$ cat src/rtl/vga_timing_gen.sv
// vga_timing_gen
// Generates VGA raster timing from a pixel clock and clock enable, and drives
// the VGA pins with colour from one of three sources (host, colour bars, black).
//
// Ports:
//   iCLK, iRST_N          pixel clock, asynchronous active-low reset
//   iEN                   pixel clock enable; all state holds while low
//   iMode                 source select (0 host, 1 colour bars, 2/3 black),
//                         sampled only at the start of a frame
//   iRed/iGreen/iBlue     host colour, presented PIPE enabled cycles after
//                         the matching coordinate appears on oCoord_X/Y
//   oCoord_X/oCoord_Y     current raster coordinate (counter registers)
//   oReq                  current coordinate lies in the active area
//   oFrame_Start          one-cycle pulse while the coordinate is (0,0)
//   oVGA_R/G/B            pixel colour, zero outside the active area
//   oVGA_H_SYNC/V_SYNC    syncs, asserted level HS_POL/VS_POL
//   oVGA_BLANK            active-low blank
//   oVGA_SYNC             composite sync, tied low
module vga_timing_gen #(
   parameter int   H_ACT  = 640,
   parameter int   H_FP   = 16,
   parameter int   H_SYNC = 96,
   parameter int   H_BP   = 48,
   parameter int   V_ACT  = 480,
   parameter int   V_FP   = 10,
   parameter int   V_SYNC = 2,
   parameter int   V_BP   = 33,
   parameter logic HS_POL = 1'b0,
   parameter logic VS_POL = 1'b0,
   parameter int   CW     = 10,
   parameter int   PIPE   = 2
) (
   input  logic          iCLK,
   input  logic          iRST_N,
   input  logic          iEN,
   input  logic [1:0]    iMode,
   input  logic [CW-1:0] iRed,
   input  logic [CW-1:0] iGreen,
   input  logic [CW-1:0] iBlue,
   output logic [11:0]   oCoord_X,
   output logic [11:0]   oCoord_Y,
   output logic          oReq,
   output logic          oFrame_Start,
   output logic [CW-1:0] oVGA_R,
   output logic [CW-1:0] oVGA_G,
   output logic [CW-1:0] oVGA_B,
   output logic          oVGA_H_SYNC,
   output logic          oVGA_V_SYNC,
   output logic          oVGA_BLANK,
   output logic          oVGA_SYNC
);

   localparam int H_TOTAL  = H_ACT + H_FP + H_SYNC + H_BP;
   localparam int V_TOTAL  = V_ACT + V_FP + V_SYNC + V_BP;
   localparam int HS_START = H_ACT + H_FP;
   localparam int HS_END   = HS_START + H_SYNC;
   localparam int VS_START = V_ACT + V_FP;
   localparam int VS_END   = VS_START + V_SYNC;
   localparam int BAR_W    = H_ACT / 8;

   localparam logic [11:0] H_LAST = 12'(H_TOTAL - 1);
   localparam logic [11:0] V_LAST = 12'(V_TOTAL - 1);

   // Everything the output register needs about one coordinate travels
   // together, so syncs, blank, bar index and source stay aligned.
   typedef struct packed {
      logic       de;
      logic       hs;
      logic       vs;
      logic [2:0] bar;
      logic [1:0] mode;
   } stage_t;

   localparam stage_t STAGE_RST = '{de: 1'b0, hs: ~HS_POL, vs: ~VS_POL,
                                    bar: 3'd0, mode: 2'd0};

   logic [11:0] h, v;
   logic [11:0] hNext, vNext;
   logic        hWrap;
   logic        nextActive, nextOrigin;
   logic [1:0]  modeReg;
   stage_t      rawStage, dlyStage;
   logic [2:0]  barRgb;
   logic [CW-1:0] srcR, srcG, srcB;

   // Next raster position; the comparisons use 13 bits so a region ending
   // exactly at 4096 still compares correctly.
   always_comb begin
      hWrap      = (h == H_LAST);
      hNext      = hWrap ? 12'd0 : h + 12'd1;
      vNext      = v;
      if (hWrap) begin
         vNext = (v == V_LAST) ? 12'd0 : v + 12'd1;
      end
      nextActive = ({1'b0, hNext} < 13'(H_ACT)) && ({1'b0, vNext} < 13'(V_ACT));
      nextOrigin = (hNext == 12'd0) && (vNext == 12'd0);
   end

   // Raster counters plus the flags that describe the coordinate they hold.
   // Reset parks the counters on the last coordinate so the first enabled
   // edge lands on (0,0). The source mode is only sampled as a new frame
   // begins, so a frame never mixes sources.
   always_ff @(posedge iCLK or negedge iRST_N) begin
      if (!iRST_N) begin
         h            <= H_LAST;
         v            <= V_LAST;
         oReq         <= 1'b0;
         oFrame_Start <= 1'b0;
         modeReg      <= 2'd0;
      end else if (iEN) begin
         h            <= hNext;
         v            <= vNext;
         oReq         <= nextActive;
         oFrame_Start <= nextOrigin;
         if (nextOrigin) begin
            modeReg <= iMode;
         end
      end
   end

   assign oCoord_X = h;
   assign oCoord_Y = v;

   // Per-coordinate raw timing for the coordinate currently on oCoord.
   always_comb begin
      rawStage      = STAGE_RST;
      rawStage.de   = ({1'b0, h} < 13'(H_ACT)) && ({1'b0, v} < 13'(V_ACT));
      rawStage.hs   = (({1'b0, h} >= 13'(HS_START)) && ({1'b0, h} < 13'(HS_END)))
                      ? HS_POL : ~HS_POL;
      rawStage.vs   = (({1'b0, v} >= 13'(VS_START)) && ({1'b0, v} < 13'(VS_END)))
                      ? VS_POL : ~VS_POL;
      rawStage.bar  = 3'(h / 12'(BAR_W));
      rawStage.mode = modeReg;
   end

   // Delay line matching the host's colour latency; with PIPE=0 the raw
   // timing feeds the output register directly.
   generate
      if (PIPE == 0) begin : gNoPipe
         assign dlyStage = rawStage;
      end else begin : gPipe
         stage_t pipe [PIPE];

         // Shift register advancing one stage per enabled cycle.
         always_ff @(posedge iCLK or negedge iRST_N) begin
            if (!iRST_N) begin
               for (int i = 0; i < PIPE; i++) begin
                  pipe[i] <= STAGE_RST;
               end
            end else if (iEN) begin
               pipe[0] <= rawStage;
               for (int i = 1; i < PIPE; i++) begin
                  pipe[i] <= pipe[i-1];
               end
            end
         end

         assign dlyStage = pipe[PIPE-1];
      end
   endgenerate

   // Colour bar lookup (bits R,G,B) and source selection for the delayed
   // coordinate.
   always_comb begin
      barRgb = 3'b000;
      case (dlyStage.bar)
         3'd0:    barRgb = 3'b111;
         3'd1:    barRgb = 3'b110;
         3'd2:    barRgb = 3'b011;
         3'd3:    barRgb = 3'b010;
         3'd4:    barRgb = 3'b101;
         3'd5:    barRgb = 3'b100;
         3'd6:    barRgb = 3'b001;
         default: barRgb = 3'b000;
      endcase
      srcR = '0;
      srcG = '0;
      srcB = '0;
      case (dlyStage.mode)
         2'd0: begin
            srcR = iRed;
            srcG = iGreen;
            srcB = iBlue;
         end
         2'd1: begin
            srcR = {CW{barRgb[2]}};
            srcG = {CW{barRgb[1]}};
            srcB = {CW{barRgb[0]}};
         end
         default: begin
            srcR = '0;
            srcG = '0;
            srcB = '0;
         end
      endcase
   end

   // Output register: one enabled cycle after the delay line, so pins trail
   // the coordinate by PIPE+1 enabled cycles with everything aligned.
   always_ff @(posedge iCLK or negedge iRST_N) begin
      if (!iRST_N) begin
         oVGA_R      <= '0;
         oVGA_G      <= '0;
         oVGA_B      <= '0;
         oVGA_BLANK  <= 1'b0;
         oVGA_H_SYNC <= ~HS_POL;
         oVGA_V_SYNC <= ~VS_POL;
      end else if (iEN) begin
         oVGA_R      <= dlyStage.de ? srcR : '0;
         oVGA_G      <= dlyStage.de ? srcG : '0;
         oVGA_B      <= dlyStage.de ? srcB : '0;
         oVGA_BLANK  <= dlyStage.de;
         oVGA_H_SYNC <= dlyStage.hs;
         oVGA_V_SYNC <= dlyStage.vs;
      end
   end

   assign oVGA_SYNC = 1'b0;

endmodule

$ cat config.mk
export PLATFORM = ihp-sg13g2
export DESIGN_NAME = vga_timing_gen
export DESIGN_NICKNAME = d
export VERILOG_FILES = /design/src/rtl/vga_timing_gen.sv
export SDC_FILE = /design/constraint.sdc
export NUM_CORES = 1
export LEC_CHECK = 0
export ABC_AREA = 0
export BUFFER_PORTS_ARGS = -buffer_cell sg13g2_buf_2
export CAP_MARGIN = 20
export CORE_MARGIN = 24
export CORE_UTILIZATION = 55
export DETAILED_ROUTE_END_ITERATION = 7
export PLACE_DENSITY_LB_ADDON = 0.05
export REMOVE_ABC_BUFFERS = 1
export SETUP_SLACK_MARGIN = 0.05
export SYNTH_ARGS = -nofsm -noshare
export SYNTH_HDL_FRONTEND = slang
export SYNTH_SLANG_ARGS = --single-unit
$ cat constraint.sdc
create_clock -name iCLK -period 3.9 [get_ports iCLK]
set_input_delay 0.195 -clock iCLK [delete_from_list [all_inputs] [get_ports iCLK]]
set_output_delay 0.195 -clock iCLK [all_outputs]
set_load 0.005 [all_outputs]
==> results.tsv, run 1 <==
metric	value	unit
path_clk_slew	30	ps
min_path_type	primary input to flop	
place_area	8334	sq um
min_period	1776	ps
pwr-share-clk	0.246	
rows	30	
slowest_stage	nand4_1	
nets	620	
crit_start	oCoord_X[7]	
skew	5.590	ps
drv_fanout	1	
max_freq	0.5629	GHz
yosysMostFrequentCell	dfrbpq_1	
grt_pass1_wl	24020	um
cts_tree	built	
status	finished, violations left	
yosys_register_bits	77	
drtIter0Drc	206	
diodes	0	
yosys.area.top_type	dfrbpq_1	
start_util	0.5658	
path_buf_inv	0	
cap_violations	0	
portBuffers	93	
ys.warnings.count	1	
design_area	8742	sq um
routabilityCongestion	0.5217	
grt_max_degree	17	
postRouteAntennaNets	0	
via_per_inst	6.256	
synthCells	462	
num_vias	3666	
die-area	27110	sq um
crit_top_cell	nor4_2	
wirelength	15410	um
setup_violations	0	
switching_share	0.2219	
syn_avg_cell_area	16.20	sq um
die_h	164.7	um
drcViolationCount	0	
fp.dieW	164.7	um
synth.area.top_cells	dfrbpq_1 50%, o21ai_1 6.5%, nand2_1 5.4%	
overflow	0	
taps	0	
io_pins	95	
grt.total_usage	0.07831	
numCtsBuffers	17	
power.internal	1.637	mW
layout-drive-gt1-share	0.1997	
synth_common_cells	77 x dfrbpq_1, 56 x nand2_1, 54 x o21ai_1	
wl_per_cell	26.29	um
cts.htree.levels	4	
crit_family	simple AND/OR/NAND/NOR gates	
tightest_slew	333.9	ps
wl_metal4	464	um
finalSetupTns	0	ps
synth_flop_cell	dfrbpq_1	
path_cells	nor4_2 -> nand4_1 -> a221oi_1 -> nand3_1 -> nor4_2 -> mux2_1	
grt_pass1_vias	3705	
hold_buffers	0	
end_kind	flop	
dp_hpwl	12220	um
antenna_found_initial	0	
synth_seq_area_share	0.5040	
critical_path_arrival	1990	ps
leakage	326.4	nW
synth_area	7484	sq um
violations	fanout limit	
r2r_start	oCoord_X[7]	
metal2_length	8098	um
slowest_delay	350	ps
clk_latency	330	ps
path_class	flop to flop	
slew_headroom	0.8668	
required	4110	ps
clockRootBuffer	buf_4	
clk_path_buf_depth	2	
hold_viol_final	0	
synth.distinct_cells	36	
coreArea	13230	sq um
cts_setup_buffers	0	
finalCritPeriodShare	0.4555	
fillerInstances	685	
first_pass_iters	4	
start_kind	flop	
worstPathMaxFanout	8	
netSwitchingPower	0.4669	mW
cts.sinks	77	
rsz0062_at_grt	false	
syn_to_final_growth	16.80	%
ctsResizeCount	0	
synth_top_area_frac	0.5040	
wl_metal3	6843	um
power.combinational.fraction	0.173	
seqPwrFrac	0.581	
power_density	240.7	nW/um^2
maxSlewViolCount	0	
ir_drop	3760	uV
min_from	iEN	
cell usage in the layout (no fill, tap or decap), types with 16 or more instances in the layout:
master    count
nand3_1      16
xnor2_1      17
nor2_1       22
inv_1        27
buf_1        50
a21oi_1      41
o21ai_1      54
buf_2        93
nand2_1      56
buf_8        16
dfrbpq_1     77
power groups by stage:
| stage | Clock, mW | Combinational [mW] | Sequential [mW] |
|---|---|---|---|
| finish | 0.518 | 0.363 | 1.22 |
| global route | 0.558 | 0.410 | 1.23 |
| CTS | 0.527 | 0.364 | 1.22 |
| detailed placement | 0 | 0.361 | 1.24 |
| global placement | 0 | 0.356 | 1.23 |
| floorplan | 0 | 0.200 | 1.24 |
registers in the layout, summed over array words and instances, names as in the netlist:
signal        count
oVGA_G           10
modeReg           2
oCoord_X         12
oVGA_H_SYNC       1
oVGA_B           10
dlyStage          8
oVGA_V_SYNC       1
oVGA_BLANK        1
oReq              1
gPipe.pipe        8
oVGA_R           10
oCoord_Y         12
oFrame_Start      1
metrics by stage:
stage | total power, mW | setup slack [ps] | utilization | instances | hold WS, ps
4_1_cts | 2.115 | 2114 | 0.6609 | 586 | 15.89
3_5_place_dp | 1.596 | 2132 | 0.6300 | 566 | 280.3
3_3_place_gp | 1.586 | 2241 | 0.6300 | 566 | 276.2
5_1_grt | 2.201 | 1962 | 0.6609 | 586 | 11.66
2_1_floorplan | 1.444 | 2321 | - | 423 | 263.7
6_report | 2.104 | 2124 | 0.6609 | 586 | 24.80
kinds of logic after synthesis:
| kind of cell | synth area share |
|---|---|
| AOI/OAI and AO/OA | 0.1413 |
| xor gates and xnor gates | 0.03879 |
| buffers and inverters | 0.06521 |
| DFF | 0.5040 |
| muxes | 0.03637 |
| other | 0.0009697 |
| and+or+nand+nor | 0.2133 |
metal layers:
| metal | share of wire | GRT usage |
|---|---|---|
| Metal2 | 0.53 | 0.2010 |
| Metal3 | 0.44 | 0.1203 |
| Metal4 | 0.030 | 0.001355 |
| Metal5 | 0 | 0 |
final cells by class:
type / instances / area, sq um / area share
Clock inverter: 3 / 16.33 / 0.001868
Sequential cell: 77 / 3772 / 0.4315
Tie cell: 1 / 7.258 / 0.0008302
Inverter: 24 / 130.6 / 0.01494
Timing Repair Buffer: 143 / 1207 / 0.1380
Multi-Input combinational cell: 321 / 3217 / 0.3680
Clock buffer: 17 / 391.9 / 0.04483
path summary, 6_finish.rpt:
kind                               end  slack, ps  depth (start not counted)
setup / recovery            modeReg[0]       2120                          6
hold / removal             oCoord_X[0]         20                          2
setup reg to reg            modeReg[0]       2120                          6
hold reg to reg              oVGA_R[2]        290                          2
max in group asynchronous  dlyStage[4]       2920                          5
min in group asynchronous  oCoord_X[9]        110                          1
No activity file was read; power rests on OpenSTA's default activity.
==> run 2, diff against run 1 <==
--- a/config.mk
+++ b/config.mk
@@ -5,11 +5,11 @@
 export SDC_FILE = /design/constraint.sdc
 export NUM_CORES = 1
 export LEC_CHECK = 0
-export ABC_AREA = 0
+export ABC_AREA = 1
 export BUFFER_PORTS_ARGS = -buffer_cell sg13g2_buf_2
 export CAP_MARGIN = 20
 export CORE_MARGIN = 24
-export CORE_UTILIZATION = 55
+export CORE_UTILIZATION = 50
 export DETAILED_ROUTE_END_ITERATION = 7
 export PLACE_DENSITY_LB_ADDON = 0.05
 export REMOVE_ABC_BUFFERS = 1
==> constraint.sdc (replaced) <==
create_clock -name iCLK -period 1.5 [get_ports iCLK]
set_input_delay 0.075 -clock iCLK [delete_from_list [all_inputs] [get_ports iCLK]]
set_output_delay 0.075 -clock iCLK [all_outputs]
set_load 0.005 [all_outputs]
==> results.tsv, run 2 <==
metric	value	unit
status	finished, violations left	
violations	fanout limit, setup timing	
metal2_length	9181	um
fin_ws	-223.3	ps
critical_path_arrival	1950	ps
wl_metal4	342	um
start_kind	flop	
min_path_type	primary input to flop	
hold_path_depth	5	
synthCells	514	
taps	0	
synth.distinct_cells	31	
r2r_start	oCoord_X[2]	
cts.sinks	77	
diodes	0	
numCtsBuffers	17	
tightest_slew	259.4	ps
coreArea	14290	sq um
post-route-util	0.7054	
num_vias	4079	
portBuffers	93	
synth_area	7484	sq um
die_h	170.3	um
clockRootBuffer	buf_4	
place_area	9014	sq um
fp.dieW	170.3	um
fillerInstances	690	
final_common_cell	buf_1	
yosysMostFrequentCell	inv_1	
drv_fanout	1	
skew	3.351	ps
layout-drive-gt1-share	0.2428	
reg2reg_slack	-220	ps
ys.warnings.count	1	
leakage	331.2	nW
synth_common_cells	95 x inv_1, 86 x o21ai_1, 81 x nand2_1	
ff_latch_area	3783	sq um
wirelength	16550	um
syn_to_final_growth	34.64	%
start_util	0.5239	
multi_input_area	2908	sq um
yosys.area.top_type	dfrbpq_1	
overflow	0	
grt_max_degree	17	
grt_pass1_wl	25620	um
power_density	619.9	nW/um^2
grt_pass1_vias	4142	
rsz0062_at_grt	true	
hold_viol_final	0	
drcViolationCount	0	
io_pins	95	
path_class	flop to flop	
r2r_end	modeReg[0]	
holdPathEnd	oVGA_B[5]	
highest_layer	Metal4	
grt.total_usage	0.07710	
wl_per_cell	21.72	um
routabilityCongestion	0.5365	
synth.area.top_cells	dfrbpq_1 50%, o21ai_1 10%, nand2_1 7.9%	
wl_metal3	7030	um
cts_tree	built	
drtIter0Drc	189	
via_per_inst	5.353	
synth_seq_area_share	0.5040	
rows	31	
path_clk_slew	30	ps
synth_flop_cell	dfrbpq_1	
max_freq	0.5803	GHz
worstPathMaxFanout	4	
slew_headroom	0.8965	
die-area	29020	sq um
crit_start	oCoord_X[2]	
syn_avg_cell_area	14.56	sq um
r2r_cells	16	
synth_top_area_frac	0.5040	
clk_path_buf_depth	2	
min_period	1723	ps
postRouteAntennaNets	0	
clk_latency	330	ps
final_cell_mix	119 x buf_1, 104 x buf_2, 96 x inv_1	
cap_violations	0	
maxSlewViolCount	0	
required	1720	ps
ir_drop	11000	uV
antenna_found_initial	0	
setup_violations	9	
dp_hpwl	12720	um
cts.htree.levels	4	
finalCritPeriodShare	1.149	
yosys_register_bits	77	
min_from	iBlue[5]	
nets	796	
design_area	10080	sq um
first_pass_iters	4	
end_kind	flop	
-- run 2: kinds of logic after synthesis --
group,after synthesis,synth area share
compound gates,107,0.1319
xor+xnor,17,0.03297
buf+inv,130,0.1198
flops,77,0.5040
mux,6,0.01455
other cells,1,0.0009697
simple gates,176,0.1959
-- run 2: metrics by stage --
stage / power, mW / cells / setup slack [ps] / hold slack [ps] / TNS (ps)
floorplan: 4.029 / 491 / -167.0 / 146.9 / -659.3
CTS: 6.194 / 759 / -198.4 / 0.3303 / -1150
global route: 6.591 / 762 / -370.5 / 6.473 / -2909
global placement: 4.644 / 707 / -113.6 / 268.5 / -667.0
finish: 6.247 / 762 / -223.3 / 9.916 / -1322
detailed placement: 4.684 / 707 / -226.8 / 271.6 / -1465
-- run 2: layout make-up --
type | count | area share
inverters | 107 | 0.06734
clock inverters | 3 | 0.001620
flip-flops and latches | 77 | 0.3754
repair buffers | 251 | 0.2274
clock buffers | 17 | 0.03889
multi-input cells | 306 | 0.2886
tie cells | 1 | 0.0007202
-- run 2: worst max-delay path by stage --
| stage | to | depth (start not counted) |
|---|---|---|
| final | modeReg[0] | 16 |
| after detailed placement | modeReg[0] | 16 |
| after global routing | modeReg[0] | 16 |
| after floorplan | modeReg[0] | 16 |
| after global placement | modeReg[0] | 16 |
| after CTS | modeReg[0] | 16 |
-- run 2: repair_timing --
item / in CTS / in global routing
resized for setup: 18 / 31
pin swaps: 21 / 24
hold buffers: 21 / 2
hold endpoints to repair: 21 / 2
setup buffers: 13 / 11
endpoints found under the setup margin: 11 / 17
-- run 2: power breakdown --
part,switching [mW],total [mW],internal (mW)
Combinational,0.865,1.67,0.802
Sequential,0.123,3.23,3.11
Clock,0.541,1.35,0.809
Total,1.53,6.25,4.72
-- run 2: worst max-delay path: stages, from the launching register on --
cell	delay, ps
dfrbpq_2	210
inv_8	30
nand3_1	80
nor3_2	150
buf_1	120
nand2_2	60
nor2_2	80
nand2_2	80
buf_1	90
nor2_2	60
xnor2_1	110
nor4_2	170
nand3_1	110
nor2_2	100
nand2_2	100
nand2_2	50
nand2_2	30
-- run 2: routing by layer --
| metal | vias up | global-route usage |
|---|---|---|
| Metal3 | 81 | 0.1177 |
| Metal2 | 1822 | 0.1992 |
| Metal4 | 0 | 0.0007798 |
| Metal5 | - | 0 |
| Metal1 | 2176 | - |
